<file path="src/rtl/tron_pkg.sv">
// Shared types and constants for the trail writer/reader pair.
package tron_pkg;

  // Bike heading as carried on the Blue_dir/Red_dir buses.
  typedef enum logic [1:0] {
    DIR_DOWN  = 2'b00,
    DIR_UP    = 2'b01,
    DIR_RIGHT = 2'b10,
    DIR_LEFT  = 2'b11
  } dir_e;

  localparam logic [2:0] GAME_PLAYING = 3'b010;

  // Probe offsets from the bike origin to the cell just ahead of its nose.
  localparam int OFS_VERT_X  = 8;
  localparam int OFS_DOWN_Y  = 9;
  localparam int OFS_UP_Y    = -9;
  localparam int OFS_RIGHT_X = 17;
  localparam int OFS_LEFT_X  = -2;

  localparam int ROW_WORDS = 320;
  localparam int ADDR_W    = 20;

  typedef logic [ADDR_W-1:0] fb_addr_t;

  typedef enum logic {
    BIKE_BLUE = 1'b0,
    BIKE_RED  = 1'b1
  } bike_e;

  typedef enum logic [2:0] {
    ST_IDLE   = 3'd0,
    ST_CALC   = 3'd1,
    ST_ISSUE  = 3'd2,
    ST_DRAIN  = 3'd3,
    ST_REPORT = 3'd4
  } rd_state_e;

endpackage

</file>
<file path="src/rtl/trail_collision_reader_if.sv">
// Frame-buffer read port shared with the trail writer through an arbiter.
//
// Handshake: the master holds rd_req high with a stable rd_addr until the
// arbiter answers with rd_gnt. A read issues on exactly those cycles where
// rd_req && rd_gnt are both high; rd_data for that read is valid RD_LAT
// cycles later and carries no valid flag of its own. rd_addr is 0 whenever
// rd_req is low.
interface trail_collision_reader_if;
  import tron_pkg::*;

  logic      rd_req;
  logic      rd_gnt;
  fb_addr_t  rd_addr;
  logic [15:0] rd_data;

  modport master (output rd_req, output rd_addr, input rd_gnt, input rd_data);
  modport slave  (input rd_req, input rd_addr, output rd_gnt, output rd_data);
endinterface

</file>
<file path="src/rtl/probe_addr_calc.sv">
// Maps one bike position/heading to the frame-buffer word of its probe cell
// and flags probes that fall outside the play area.
module probe_addr_calc
  import tron_pkg::*;
#(
  parameter int X_MIN = 0,
  parameter int X_MAX = 151,
  parameter int Y_MIN = 0,
  parameter int Y_MAX = 223
) (
  input  logic [7:0] pos_x,
  input  logic [7:0] pos_y,
  input  logic [1:0] dir,
  output fb_addr_t   addr,
  output logic       oob
);

  logic signed [9:0] px;
  logic signed [9:0] py;
  logic [9:0]        px_u;
  logic [9:0]        py_u;

  // Step one cell ahead of the nose in signed space, bounds-check, then address.
  always_comb begin
    px = signed'({2'b00, pos_x});
    py = signed'({2'b00, pos_y});
    case (dir_e'(dir))
      DIR_DOWN:  begin px = px + 10'(OFS_VERT_X); py = py + 10'(OFS_DOWN_Y); end
      DIR_UP:    begin px = px + 10'(OFS_VERT_X); py = py + 10'(OFS_UP_Y);   end
      DIR_RIGHT: begin px = px + 10'(OFS_RIGHT_X); end
      DIR_LEFT:  begin px = px + 10'(OFS_LEFT_X);  end
      default:   begin px = px; end
    endcase
    oob  = (px < 10'(X_MIN)) || (px > 10'(X_MAX)) ||
           (py < 10'(Y_MIN)) || (py > 10'(Y_MAX));
    px_u = px;
    py_u = py;
    // Two words per bike unit horizontally, four pixel rows per bike unit vertically.
    addr = (fb_addr_t'(px_u) << 1) + fb_addr_t'(py_u) * fb_addr_t'(ROW_WORDS * 4);
  end

endmodule

</file>
<file path="src/rtl/trail_collision_reader.sv">
// Once per frame, reads the 2x2 cell ahead of each bike and reports crashes.
module trail_collision_reader
  import tron_pkg::*;
#(
  parameter int RD_LAT = 2,
  parameter int X_MIN  = 0,
  parameter int X_MAX  = 151,
  parameter int Y_MIN  = 0,
  parameter int Y_MAX  = 223
) (
  input  logic       Clk,
  input  logic       Reset,
  input  logic       frame_clk,
  input  logic [2:0] Game_State,
  input  logic [7:0] Blue_X,
  input  logic [7:0] Blue_Y,
  input  logic [7:0] Red_X,
  input  logic [7:0] Red_Y,
  input  logic [1:0] Blue_dir,
  input  logic [1:0] Red_dir,
  trail_collision_reader_if.master rd_bus,
  output logic       blue_hit,
  output logic       red_hit,
  output logic       hit_valid,
  output logic       draw,
  output rd_state_e  dbg_state
);

  rd_state_e state, state_nxt;
  logic      playing, frame_d, start;
  fb_addr_t  blue_addr, red_addr;
  logic      blue_oob, red_oob;
  fb_addr_t  cand_addr [4];
  bike_e     cand_bike [4];
  logic [2:0] cand_cnt;
  fb_addr_t  list_addr [4];
  bike_e     list_bike [4];
  logic [2:0] list_cnt;
  logic [1:0] list_idx;
  logic [RD_LAT-1:0] tag_vld;
  bike_e     tag_bike [RD_LAT];
  logic      issue, req, scan_blue, scan_red;
  fb_addr_t  addr;

  assign playing   = (Game_State == GAME_PLAYING);
  assign start     = frame_clk && !frame_d && playing;
  assign dbg_state = state;
  assign rd_bus.rd_req  = req;
  assign rd_bus.rd_addr = addr;

  probe_addr_calc #(.X_MIN(X_MIN), .X_MAX(X_MAX), .Y_MIN(Y_MIN), .Y_MAX(Y_MAX)) u_blue_probe (
    .pos_x(Blue_X), .pos_y(Blue_Y), .dir(Blue_dir), .addr(blue_addr), .oob(blue_oob)
  );

  probe_addr_calc #(.X_MIN(X_MIN), .X_MAX(X_MAX), .Y_MIN(Y_MIN), .Y_MAX(Y_MAX)) u_red_probe (
    .pos_x(Red_X), .pos_y(Red_Y), .dir(Red_dir), .addr(red_addr), .oob(red_oob)
  );

  // Pack the in-bounds bikes' two row reads into a dense list, blue first.
  always_comb begin
    cand_cnt = 3'd0;
    for (int i = 0; i < 4; i++) begin
      cand_addr[i] = '0;
      cand_bike[i] = BIKE_BLUE;
    end
    if (!blue_oob) begin
      cand_addr[0] = blue_addr;
      cand_addr[1] = blue_addr + fb_addr_t'(ROW_WORDS);
      cand_cnt     = 3'd2;
    end
    if (!red_oob) begin
      if (!blue_oob) begin
        cand_addr[2] = red_addr;
        cand_addr[3] = red_addr + fb_addr_t'(ROW_WORDS);
        cand_bike[2] = BIKE_RED;
        cand_bike[3] = BIKE_RED;
      end else begin
        cand_addr[0] = red_addr;
        cand_addr[1] = red_addr + fb_addr_t'(ROW_WORDS);
        cand_bike[0] = BIKE_RED;
        cand_bike[1] = BIKE_RED;
      end
      cand_cnt = cand_cnt + 3'd2;
    end
  end

  // State register.
  always_ff @(posedge Clk or posedge Reset) begin
    if (Reset) state <= ST_IDLE;
    else       state <= state_nxt;
  end

  // Next state and read-port drive; leaving play aborts from any state.
  always_comb begin
    state_nxt = state;
    req       = 1'b0;
    addr      = '0;
    issue     = 1'b0;
    case (state)
      ST_IDLE:   if (start) state_nxt = ST_CALC;
      ST_CALC:   state_nxt = ST_ISSUE;
      ST_ISSUE: begin
        if (list_cnt == 3'd0) begin
          state_nxt = ST_DRAIN;
        end else begin
          req  = 1'b1;
          addr = list_addr[list_idx];
          if (rd_bus.rd_gnt) begin
            issue = 1'b1;
            if ({1'b0, list_idx} + 3'd1 == list_cnt) state_nxt = ST_DRAIN;
          end
        end
      end
      ST_DRAIN:  if (tag_vld == '0) state_nxt = ST_REPORT;
      ST_REPORT: state_nxt = ST_IDLE;
      default:   state_nxt = ST_IDLE;
    endcase
    if (!playing) begin
      state_nxt = ST_IDLE;
      req       = 1'b0;
      addr      = '0;
      issue     = 1'b0;
    end
  end

  // Frame strobe history for edge detection.
  always_ff @(posedge Clk or posedge Reset) begin
    if (Reset) frame_d <= 1'b0;
    else       frame_d <= frame_clk;
  end

  // Issue list: loaded in CALC, walked one entry per granted read.
  always_ff @(posedge Clk or posedge Reset) begin
    if (Reset) begin
      for (int i = 0; i < 4; i++) begin
        list_addr[i] <= '0;
        list_bike[i] <= BIKE_BLUE;
      end
      list_cnt <= 3'd0;
      list_idx <= 2'd0;
    end else if (state == ST_CALC) begin
      list_addr <= cand_addr;
      list_bike <= cand_bike;
      list_cnt  <= cand_cnt;
      list_idx  <= 2'd0;
    end else if (issue) begin
      list_idx <= list_idx + 2'd1;
    end
  end

  // Return tags ride alongside the memory latency; flushed when play stops.
  always_ff @(posedge Clk or posedge Reset) begin
    if (Reset) begin
      tag_vld <= '0;
      for (int i = 0; i < RD_LAT; i++) tag_bike[i] <= BIKE_BLUE;
    end else if (!playing) begin
      tag_vld <= '0;
    end else begin
      tag_vld[0]  <= issue;
      tag_bike[0] <= list_bike[list_idx];
      for (int i = 1; i < RD_LAT; i++) begin
        tag_vld[i]  <= tag_vld[i-1];
        tag_bike[i] <= tag_bike[i-1];
      end
    end
  end

  // Per-scan results: seeded with the wall hits, then any nonzero word returned.
  always_ff @(posedge Clk or posedge Reset) begin
    if (Reset) begin
      scan_blue <= 1'b0;
      scan_red  <= 1'b0;
    end else if (state == ST_CALC) begin
      scan_blue <= blue_oob;
      scan_red  <= red_oob;
    end else if (tag_vld[RD_LAT-1] && (rd_bus.rd_data != 16'h0)) begin
      if (tag_bike[RD_LAT-1] == BIKE_BLUE) scan_blue <= 1'b1;
      else                                 scan_red  <= 1'b1;
    end
  end

  // Sticky crash flags and the scan-complete pulse.
  always_ff @(posedge Clk or posedge Reset) begin
    if (Reset) begin
      blue_hit  <= 1'b0;
      red_hit   <= 1'b0;
      draw      <= 1'b0;
      hit_valid <= 1'b0;
    end else if (!playing) begin
      blue_hit  <= 1'b0;
      red_hit   <= 1'b0;
      draw      <= 1'b0;
      hit_valid <= 1'b0;
    end else begin
      hit_valid <= (state == ST_REPORT);
      if (state == ST_REPORT) begin
        blue_hit <= blue_hit | scan_blue;
        red_hit  <= red_hit | scan_red;
        draw     <= draw | (scan_blue & scan_red);
      end
    end
  end

endmodule

</file>
<file path="src/flat_wrapper.sv">
// flat-port wrapper written by rule: the top's interface ports become plain ports
module trail_collision_reader_flat import tron_pkg::*;
#(
  parameter int RD_LAT = 2,
  parameter int X_MIN  = 0,
  parameter int X_MAX  = 151,
  parameter int Y_MIN  = 0,
  parameter int Y_MAX  = 223
)
  (Clk, Reset, frame_clk, Game_State, Blue_X, Blue_Y, Red_X, Red_Y, Blue_dir, Red_dir, blue_hit, red_hit, hit_valid, draw, dbg_state, rd_bus_rd_req, rd_bus_rd_addr, rd_bus_rd_gnt, rd_bus_rd_data);
  trail_collision_reader_if rd_bus_i ();
  input  logic Clk;
  input  logic Reset;
  input  logic frame_clk;
  input  logic [2:0] Game_State;
  input  logic [7:0] Blue_X;
  input  logic [7:0] Blue_Y;
  input  logic [7:0] Red_X;
  input  logic [7:0] Red_Y;
  input  logic [1:0] Blue_dir;
  input  logic [1:0] Red_dir;
  output logic blue_hit;
  output logic red_hit;
  output logic hit_valid;
  output logic draw;
  output rd_state_e dbg_state;
  output wire logic [$bits(rd_bus_i.rd_req)-1:0] rd_bus_rd_req;
  output wire logic [$bits(rd_bus_i.rd_addr)-1:0] rd_bus_rd_addr;
  input wire logic [$bits(rd_bus_i.rd_gnt)-1:0] rd_bus_rd_gnt;
  input wire logic [$bits(rd_bus_i.rd_data)-1:0] rd_bus_rd_data;
  assign rd_bus_rd_req = rd_bus_i.rd_req;
  assign rd_bus_rd_addr = rd_bus_i.rd_addr;
  assign rd_bus_i.rd_gnt = rd_bus_rd_gnt;
  assign rd_bus_i.rd_data = rd_bus_rd_data;
  trail_collision_reader #(.RD_LAT(RD_LAT), .X_MIN(X_MIN), .X_MAX(X_MAX), .Y_MIN(Y_MIN), .Y_MAX(Y_MAX)) u_core (.Clk(Clk), .Reset(Reset), .frame_clk(frame_clk), .Game_State(Game_State), .Blue_X(Blue_X), .Blue_Y(Blue_Y), .Red_X(Red_X), .Red_Y(Red_Y), .Blue_dir(Blue_dir), .Red_dir(Red_dir), .rd_bus(rd_bus_i), .blue_hit(blue_hit), .red_hit(red_hit), .hit_valid(hit_valid), .draw(draw), .dbg_state(dbg_state));
endmodule
</file>
<file path="config.mk">
export PLATFORM = ihp-sg13g2
export DESIGN_NAME = trail_collision_reader_flat
export DESIGN_NICKNAME = d
export VERILOG_FILES = /design/src/rtl/tron_pkg.sv /design/src/rtl/trail_collision_reader_if.sv /design/src/rtl/probe_addr_calc.sv /design/src/rtl/trail_collision_reader.sv /design/src/flat_wrapper.sv
export SDC_FILE = /design/constraint.sdc
export NUM_CORES = 1
export LEC_CHECK = 0
export BUFFER_PORTS_ARGS = -buffer_cell sg13g2_buf_2
export CAP_MARGIN = 15
export CORE_UTILIZATION = 47
export CTS_CLUSTER_DIAMETER = 120
export DETAILED_ROUTE_END_ITERATION = 10
export PLACE_DENSITY = 0.66
export SLEW_MARGIN = 20
export SYNTH_ARGS = -nofsm -noshare
export SYNTH_HDL_FRONTEND = slang
export SYNTH_SLANG_ARGS = --single-unit
</file>
<file path="constraint.sdc">
create_clock -name Clk -period 5.2 [get_ports Clk]
set_input_delay 0.26 -clock Clk [delete_from_list [all_inputs] [get_ports Clk]]
set_output_delay 0.26 -clock Clk [all_outputs]
set_load 0.005 [all_outputs]
</file>
==> run summary, run 1 <==
Max FO, Critical Path: 8
Post-Synthesis Cells: 1135
Gate power share: 23.9%
Vias/cell: 6.57
status: finished with violations
failing checks: max-fanout violations
Synth-to-Final Area Change: 7.96%
number of antenna diodes: 0
Synth area leaders: dfrbpq_1, o21ai_1, xnor2_1
# DRC: 0
Clock power frac: 28.7%
die area: 44800 sq um
peak supply drop: 1.95 mV
mux cell area share after synthesis: 5.85%
highest metal used: Metal4
CP Data Required Time: 5.36 ns
Metal4 Wirelength: 967 um
Core Box Area: 30600 sq um
Critical Path Most Common Cell: buf_1
Synth Flop Type: dfrbpq_1
WL Metal2: 15300 um
post-synthesis compound-gate area fraction: 21.5%
CTS tree: done
CP cell instances: buf_2, buf_1, buf_1, buf_1, and2_1, nand4_1, buf_1, nand4_1, nand3_1, a221oi_1, xor2_1, nand4_1, nor3_2, xnor2_1, a22oi_1, o21ai_1
Clock Tree Buf Depth: 2
global-route wire length before repair: 49400 um
Mean Syn Cell Area: 12.9 sq um
Worst Clk Skew: 0.0184 ns
CP startpoint kind: primary input
Setup Fix Bufs, Post-CTS: 0
Sw Pwr: 560 uW
wire per inst: 25.1 um
Critical Path End Type: flop
Port Buffers: 84
placed insts: 1209
Max Cap Violations: 0
XOR/XNOR Fraction of Synth Area: 9.31%
GPL Wtd Cong: 0.500
GR Overflow Total: 0
post-synthesis simple-gate area fraction: 27.6%
DP HPWL: 25300 um
Multi-input gate area: 9410 sq um
post-route setup TNS: 0 ns
Syn Std Cell Area: 14700 sq um
largest family of logic cells by synthesized area: simple AND/OR/NAND/NOR gates
initial antenna violation count: 0
CP arrival: 3.04 ns
FMAX: 0.348 GHz
GRT Util Overall: 9.15%
depth of the CTS H-tree: 4
Yosys top cell area share: 26.4%
slew at the pin with the worst max-slew slack: 0.622 ns
synth warn: 1
nets: 1287
drt pass-1 iters: 5
Final Cycle Share: 55.3%
io pins: 87
unrepaired setup endpoints after global routing: false
Initial Util: 47.8%
sequential fraction of the synthesis area: 26.4%
Post-Route WL: 30800 um
count of final hold-check violations: 0
cts bufs inserted: 17
Max Slew Vio Count: 0
#FFs+latches synth: 79
# Taps: 0
Min-Delay Path Class: primary input to flop
WL Metal3: 14500 um
switching part of the total: 24.7%
Yosys cell types: 37
Initial DRC Count: 460
final setup fails: 0
Slew HR: 75.2%
Cell Int Power: 1710 uW
vias in the first global route: 8077
CTS Hold Bufs: 0
share of cells above drive strength 1: 9.13%
register area: 3870 sq um
Worst-Skew Late Latency: 0.30 ns
DIE WIDTH: 212 um
Final Critical Period: 2.87 ns
clock slew seen by the registers of the worst setup and hold paths: 0.03 ns
cell taking the most area after synthesis: dfrbpq_1
WS Path Type: primary input to flop
Root Buffer: buf_8
post-CTS resize count: 0
Sink Count: 79
max-fanout violation count: 1
Seq pwr share: 47.4%
Critical Path Max Stage Delay: 0.32 ns
Die Ht: 212 um
pin count of the biggest net entering global routing: 17
Pwr Density: 144 nW/um^2
Filler cells: 1857
non-filler cells, final: 1227
total number of vias: 8060
Crit-path slowest cell: nand4_1
ANT nets after route: 0
Rows: 46
Leak Pwr: 0.996 uW
[path summary, 6_finish.rpt]
path,start,to,slack (ns),depth (start not counted)
max,Red_dir[0],u_core.list_addr[56],2.33,16
min,frame_clk,u_core.frame_d,0.06,1
max reg2reg,u_core.dbg_state[0],u_core.list_addr[35],3.46,5
min reg2reg,u_core.list_addr[58],u_core.list_addr[58],0.28,2
max in group asynchronous,Reset,u_core.list_addr[22],4.17,5
min in group asynchronous,Reset,u_core.list_cnt[1],0.28,2
[kinds of logic after synthesis]
group	count (synthesis)
AOI/OAI and AO/OA	310
xor gates and xnor gates	94
buffers and inverters	160
DFF	79
muxes	34
other	1
and+or+nand+nor	457
[area by class of cell]
cell class              instances  share of cell area (%)
clock buffers                  17                    4.74
inverters                      44                    1.53
tie cells                       2                  0.0918
repair buffers                189                    9.63
clock inverters                 1                  0.0344
multi-input cells             895                    59.5
flip-flops and latches         79                    24.5
[Yosys cell counts (31+ instances only)]
master	n
buf_1	88
nor2_1	75
xnor2_1	65
nand3_1	46
nor2b_1	41
dfrbpq_1	79
a22oi_1	38
inv_1	43
o21ai_1	122
a21oi_1	93
nor3_1	33
nand2_1	110
and2_1	31
[cells in the final DEF (no fill, tap or decap), types with 2 or more instances in the layout]
cell type / synthesis / layout
o21ai_1: 122 / 122
nand2_1: 110 / 110
buf_1: 88 / 105
a21oi_1: 93 / 93
buf_2: 11 / 84
dfrbpq_1: 79 / 79
nor2_1: 75 / 75
xnor2_1: 65 / 65
nand3_1: 46 / 46
inv_1: 43 / 44
nor2b_1: 41 / 41
a22oi_1: 38 / 38
nor3_1: 33 / 33
and2_1: 31 / 31
xor2_1: 29 / 29
a221oi_1: 29 / 29
a21o_1: 26 / 26
nand2b_1: 25 / 25
mux2_1: 22 / 22
nand4_1: 17 / 17
or2_1: 17 / 17
nor4_1: 16 / 16
buf_16: 2 / 16
mux4_1: 12 / 12
nand3b_1: 11 / 11
and3_1: 11 / 11
or3_1: 10 / 10
and4_1: 3 / 3
nor2b_2: 3 / 3
nor2_2: 3 / 3
or4_1: 3 / 3
nor3_2: 2 / 2
a21oi_2: 2 / 2
tielo: 1 / 2
[metrics by stage]
step	total power [uW]	hold slack, ns	setup WS, ns	cell area, sq um	utilization, %
6_report	2270	0.0573	2.33	15800	51.6
5_1_grt	2380	0.0233	2.04	15800	51.6
4_1_cts	2280	0.0390	2.38	15800	51.6
3_5_place_dp	1620	0.276	2.07	15100	49.2
3_3_place_gp	1620	0.272	2.15	15100	49.2
2_1_floorplan	1490	0.260	2.91	14700	-
[critical path: cells and delay by family]
family,cells,cell delay (ns)
XOR/XNOR,2,0.45
AND/OR/NAND/NOR,6,1.08
buffers and inverters,5,0.75
AO/OA/AOI/OAI,3,0.50
[power by group through the flow]
stage | registers, uW | clock network (uW) | logic [uW]
global route | 1090 | 683 | 606
detailed placement | 1080 | 0 | 538
CTS | 1080 | 658 | 540
floorplan | 1060 | 0 | 427
global placement | 1080 | 0 | 533
finish | 1080 | 652 | 542
[state kept, by name, indices dropped and copies added (netlist names), 2 cells and up]
signal            count
u_core.tag_vld        2
u_core.list_addr     60
u_core.list_idx       2
u_core.tag_bike       2
u_core.list_cnt       2
u_core.dbg_state      3
[per-layer routing]
metal   track usage (%)  up-vias
Metal2             21.5     3668
Metal5                0        -
Metal3             15.6      188
Metal4           0.0989        0
Metal1                -     4204
No activity file was read; power rests on OpenSTA's default activity.
==> run 2, diff against run 1 <==
--- a/config.mk
+++ b/config.mk
@@ -10,7 +10,7 @@
 export CORE_UTILIZATION = 47
 export CTS_CLUSTER_DIAMETER = 120
 export DETAILED_ROUTE_END_ITERATION = 10
-export PLACE_DENSITY = 0.66
+export PLACE_DENSITY = 0.68
 export SLEW_MARGIN = 20
 export SYNTH_ARGS = -nofsm -noshare
 export SYNTH_HDL_FRONTEND = slang
==> constraint.sdc (replaced) <==
create_clock -name Clk -period 2.5 [get_ports Clk]
set_input_delay 0.125 -clock Clk [delete_from_list [all_inputs] [get_ports Clk]]
set_output_delay 0.125 -clock Clk [all_outputs]
set_load 0.005 [all_outputs]
==> run 2 against run 1 <==
  * The run still ends with max-fanout violations unresolved
  * Critical path depth is 2 lower
  * Via count is 2.1% higher
  * Global-route usage is 0.089 points higher
  * Sequential power is 110% higher
  * Cell area is 2.6% higher
  * Clock skew is 0.0061 ns lower
  * Highest routed layer is now Metal5
==> run summary, run 2 (synthesis results as in run 1) <==
Clock Tree Buf Depth: 2 (unchanged)
Reg with most FFs: u_core.list_addr
GPL Wtd Cong: 0.502 (+0.56%)
peak supply drop: 5.16 mV (+170%)
Min-Delay Path Class: primary input to flop
Critical Path End Type: flop
Core Box Area: 30600 sq um (unchanged)
Root Buffer: buf_8
post-CTS resize count: 0 (unchanged)
Multi-input gate area: 9410 sq um (unchanged)
Final Instance Area: 16200 sq um (+2.6%)
Synth-to-Final Area Change: 10.8%
Worst Clk Skew: 0.0122 ns (-0.00615 ns)
register area: 3870 sq um (unchanged)
CP Data Required Time: 2.66 ns (-2.70 ns)
nets: 1336 (+3.8%)
Setup Fix Bufs, Post-CTS: 0 (unchanged)
GR Overflow Total: 0 (unchanged)
total number of vias: 8228 (+2.1%)
initial antenna violation count: 0 (unchanged)
Leak Pwr: 0.984 uW (-1.2%)
ANT nets after route: 0 (unchanged)
commonest non-fill, non-tap cell in the layout: buf_1
number of antenna diodes: 0 (unchanged)
Die Ht: 212 um (unchanged)
DIE WIDTH: 212 um (unchanged)
Final Cycle Share: 85.7%
DP HPWL: 25200 um (-0.22%)
Initial DRC Count: 488 (+6.1%)
Port Buffers: 84 (unchanged)
Hold Worst Slack: 0.0365 ns (-0.0208 ns)
Crit-path slowest cell: a221oi_1
global-route wire length before repair: 50200 um (+1.6%)
Filler cells: 1793 (-3.4%)
Pwr Density: 293 nW/um^2 (+100%)
non-filler cells, final: 1276 (+4.0%)
hold wc startpoint: rd_bus_rd_gnt
depth of the CTS H-tree: 4 (unchanged)
pin count of the biggest net entering global routing: 17 (unchanged)
Vias/cell: 6.45 (-1.8%)
GRT Util Overall: 9.24% (+0.089 points)
drt pass-1 iters: 5 (unchanged)
CP bufs+invs: 2 (-3)
max-fanout violation count: 1 (unchanged)
commonest cells after routing, fill and taps aside: buf_1, o21ai_1, nand2_1
Worst-Skew Late Latency: 0.30 ns (about the same)
Rows: 46 (unchanged)
# DRC: 0 (unchanged)
Critical Path Most Common Cell: o21ai_1
final setup fails: 0 (unchanged)
CP cell instances: buf_2, buf_1, nor2b_1, o21ai_1, mux2_1, xnor2_1, a21oi_1, a21o_1, a221oi_1, nor2_1, nand3_1, o21ai_1, a22oi_1, o21ai_1
Max Slew Vio Count: 0 (unchanged)
max reg flops: 60 (unchanged)
die area: 44800 sq um (unchanged)
# Taps: 0 (unchanged)
unrepaired setup endpoints after global routing: false
share of cells above drive strength 1: 9.48% (+0.35 points)
Max FO, Critical Path: 7 (-1)
Critical Path Max Stage Delay: 0.29 ns (-0.03 ns)
io pins: 87 (unchanged)
clock slew seen by the registers of the worst setup and hold paths: 0.03 ns (about the same)
WS Path Type: primary input to flop
worst reg2reg path startpoint: u_core.dbg_state[0]
CP startpoint kind: primary input
Initial Util: 47.8% (unchanged)
wire per inst: 24.4 um (-2.8%)
cts bufs inserted: 17 (unchanged)
post-route setup TNS: 0 ns (unchanged)
Final Critical Period: 2.14 ns
DP Area: 15400 sq um (+2.3%)
slew at the pin with the worst max-slew slack: 0.655 ns (+0.0328 ns)
failing checks: max-fanout violations
placed insts: 1254 (+3.7%)
Max Cap Violations: 0 (unchanged)
CP startpoint: Blue_dir[0]
CTS tree: done
Slew HR: 73.9% (-1.3 points)
crit-path leading delay family: compound AO/OA/AOI/OAI gates
final total power: 4760 uW (+110%)
count of final hold-check violations: 0 (unchanged)
CP arrival: 2.30 ns (-0.74 ns)
Post-Route WL: 31200 um (+1.1%)
vias in the first global route: 8121 (+0.54%)
FMAX: 0.467 GHz
Sink Count: 79 (unchanged)
status: finished with violations
-- run 2: worst paths after layout --
kind | to | slack, ns | cells after the start
worst min-delay path | u_core.tag_vld[0] | 0.04 | 3
worst max register to register | u_core.list_addr[25] | 1.02 | 6
worst max-delay path | u_core.list_addr[77] | 0.36 | 14
worst min register to register | u_core.list_addr[74] | 0.28 | 2
max in group asynchronous | u_core.list_addr[51] | 1.56 | 5
min in group asynchronous | u_core.list_addr[56] | 0.20 | 2
-- run 2: worst register-to-register path, delay by kind of cell, from the launching register on --
kind | cells | stage delay, ns
compound gates | 1 | 0.11
buf+inv | 3 | 0.37
simple gates | 2 | 0.63
flops | 1 | 0.25
-- run 2: cell type report --
cell class	count	share of cell area, %
sequential	79	23.8
inverter	44	1.49
timing repair buffer	238	12.0
clock inverter	1	0.0335
clock buffer	17	4.61
tie	2	0.0894
multi-input combinational	895	58.0
-- run 2: power by group --
group / switching [uW] / total, uW / internal, uW
sequential: 109 / 2240 / 2130
clock: 399 / 1360 / 957
combinational: 672 / 1170 / 499
-- run 2: metrics by stage --
stage	worst slack [ns]	utilization, %
4_1_cts	0.366	52.9
3_3_place_gp	0.0886	50.3
5_1_grt	0.109	53.0
6_report	0.357	53.0
2_1_floorplan	0.344	-
3_5_place_dp	0.0703	50.3
-- run 2: per-layer routing --
layer / GRT usage [%] / wire length [um]
Metal5: 0 / 20
Metal4: 0.0198 / 911
Metal3: 14.7 / 13900
Metal2: 23.2 / 16300
-- run 2: timing repair --
| item | CTS | global route |
|---|---|---|
| hold buffers | 2 | 2 |
| hold endpoints to repair | 2 | 1 |
| endpoints found under the setup margin | 0 | 0 |
==> run 3, diff against run 2 <==
--- a/config.mk
+++ b/config.mk
@@ -7,10 +7,10 @@
 export LEC_CHECK = 0
 export BUFFER_PORTS_ARGS = -buffer_cell sg13g2_buf_2
 export CAP_MARGIN = 15
-export CORE_UTILIZATION = 47
+export CORE_UTILIZATION = 56
 export CTS_CLUSTER_DIAMETER = 120
 export DETAILED_ROUTE_END_ITERATION = 10
-export PLACE_DENSITY = 0.68
+export PLACE_DENSITY = 0.79
 export SLEW_MARGIN = 20
 export SYNTH_ARGS = -nofsm -noshare
 export SYNTH_HDL_FRONTEND = slang
==> run 3 against run 2 <==
  * The run still ends with max-fanout violations unresolved
  * Clock-buffer cell count is the same
  * Register-to-register slack lost 0.10 ns
  * Combinational power about the same
  * Global-route usage increased by 1.5 points
  * Utilization grew 10 points
  * Total power grew 0.13%
  * Wire length grew 0.51%
  * Worst setup slack got worse by 0.0037 ns
  * Worst hold slack improved by 0.0089 ns
  * Flip-flop and latch count did not move
  * Critical endpoint is now u_core.list_addr[56]
==> run summary, run 3 (synthesis results as in run 1) <==
CTS tree: done
# DRC: 0 (unchanged)
Crit-path slowest cell: a221oi_1
cells on worst reg2reg path: 5 (-1)
placed insts: 1245 (-0.72%)
non-filler cells, final: 1265 (-0.86%)
die area: 38700 sq um (-14%)
max reg flops: 60 (unchanged)
GR Overflow Total: 0 (unchanged)
final setup fails: 0 (unchanged)
commonest non-fill, non-tap cell in the layout: buf_1
DP Area: 15300 sq um (-0.48%)
GPL Wtd Cong: 0.569 (+13%)
Slew HR: 81.6% (+7.7 points)
initial antenna violation count: 0 (unchanged)
total number of vias: 8360 (+1.6%)
Clock Tree Buf Depth: 2 (unchanged)
Initial DRC Count: 583 (+19%)
reg2reg end: u_core.list_addr[6]
CP Data Required Time: 2.66 ns (about the same)
Hold Crit Depth: 3 (unchanged)
count of final hold-check violations: 0 (unchanged)
DIE WIDTH: 197 um (-7.0%)
Final Critical Period: 2.15 ns (+0.00367 ns)
unrepaired setup endpoints after global routing: false
nets: 1325 (-0.82%)
Max Cap Violations: 0 (unchanged)
failing checks: max-fanout violations
Rows: 42 (-8.7%)
Sink Count: 79 (unchanged)
max-fanout violation count: 1 (unchanged)
Synth-to-Final Area Change: 10.1%
commonest cells after routing, fill and taps aside: buf_1, o21ai_1, nand2_1
Setup Fix Bufs, Post-CTS: 0 (unchanged)
CP startpoint kind: primary input
reg-to-reg setup timing slack: 0.92 ns (-0.10 ns)
clock slew seen by the registers of the worst setup and hold paths: 0.03 ns (about the same)
Critical Path End Type: flop
global-route wire length before repair: 51000 um (+1.5%)
Pwr Density: 296 nW/um^2 (+0.80%)
Worst Clk Skew: 0.00518 ns (-0.00705 ns)
io pins: 87 (unchanged)
vias in the first global route: 8140 (+0.23%)
Max Slew Vio Count: 0 (unchanged)
depth of the CTS H-tree: 4 (unchanged)
post-route setup TNS: 0 ns (unchanged)
ANT nets after route: 0 (unchanged)
Core Box Area: 25600 sq um (-16%)
DP HPWL: 25300 um (+0.37%)
cts bufs inserted: 17 (unchanged)
final total power: 4770 uW (+0.13%)
status: finished with violations
Leak Pwr: 0.677 uW (-31%)
Reg with most FFs: u_core.list_addr
Worst-Skew Late Latency: 0.29 ns (about the same)
Post-Route WL: 31300 um (+0.51%)
slew at the pin with the worst max-slew slack: 0.462 ns (-0.193 ns)
FMAX: 0.466 GHz (-0.17%)
Min-Delay Path Class: primary input to flop
wire per inst: 24.8 um (+1.4%)
GRT Util Overall: 10.8% (+1.5 points)
Max FO, Critical Path: 8 (+1)
Final Instance Area: 16100 sq um (-0.66%)
Min-Delay Endpoint: u_core.tag_vld[1]
hold wc startpoint: Game_State[2]
CP arrival: 2.31 ns (about the same)
Die Ht: 197 um (-7.0%)
Critical Path Max Stage Delay: 0.33 ns (+0.04 ns)
worst reg2reg path startpoint: u_core.dbg_state[0]
number of antenna diodes: 0 (unchanged)
Final Cycle Share: 85.9% (+0.15 points)
Filler cells: 1393 (-22%)
pin count of the biggest net entering global routing: 17 (unchanged)
share of cells above drive strength 1: 9.64% (+0.16 points)
peak supply drop: 4.75 mV (-8.0%)
WS Path Type: primary input to flop
drt pass-1 iters: 5 (unchanged)
Initial Util: 57.2% (+9.4 points)
Root Buffer: buf_8
Vias/cell: 6.61 (+2.5%)
Port Buffers: 84 (unchanged)
CP cell instances: buf_2, buf_1, nor2b_2, a221oi_1, xnor2_1, nor2_2, nand3_1, a221oi_1, xor2_1, nand4_1, nor3_2, xnor2_1, a22oi_1, o21ai_1
# Taps: 0 (unchanged)
==> run 3: cell count changes in the layout (fill, tap and decap cells not counted), sizes merged <==
cell,delta
dlygate4sd3,-2
buf,-9
==> run 3: timing repair <==
| action | in CTS | in global routing |
|---|---|---|
| gates resized for setup | 0 | 0 |
| hold buffers | 2 | 0 |
| endpoints found under the hold margin | 2 | 0 |
==> run 3: report_power, final <==
part           internal, uW  switching [uW]  total, uW
combinational           496             673       1170
clock                   957             393       1350
sequential             2130             124       2250
==> run 3: metal layers <==
metal / wire [um] / vias up / GRT usage [%]
Metal5: 16 / - / 0
Metal4: 1330 / 5 / 0.0229
Metal3: 14100 / 271 / 16.5
Metal2: 15900 / 3801 / 27.8
Metal1: - / 4283 / -
==> run 3: final cells by class <==
class                      instances  area, sq um  area share [%]
clock buffer                      17          749            4.65
clock inverter                     1         5.44          0.0337
sequential                        79         3870            24.0
tie                                2         14.5          0.0900
timing repair buffer             227         1840            11.4
multi-input combinational        895         9410            58.4
inverter                          44          241            1.50
==> run 3: critical path: cells and delay by family <==
kind            cells  cell delay (ns)
simple gates        5             0.70
compound gates      4             0.71
xor+xnor            3             0.57
buf+inv             2             0.22
==> run 3: worst max path at each step <==
stage	slack, ns	endpoint	cells after the start	startpoint
after global placement	0.19	u_core.list_addr[56]	14	Red_Y[1]
after detailed placement	0.08	u_core.list_addr[56]	14	Red_Y[1]
after floorplan	0.34	u_core.list_addr[56]	14	Red_Y[1]
final	0.35	u_core.list_addr[56]	14	Red_Y[1]
after CTS	0.37	u_core.list_addr[56]	14	Red_Y[1]
after global routing	0.12	u_core.list_addr[56]	14	Red_Y[1]
==> run 3: per-stage QoR <==
stage	utilization, %	hold slack, ns	setup WS, ns
2_1_floorplan	-	0.157	0.344
3_3_place_gp	59.9	0.225	0.191
3_5_place_dp	59.9	0.226	0.0838
4_1_cts	63.0	0.0357	0.374
5_1_grt	63.0	0.0406	0.118
6_report	63.0	0.0453	0.353
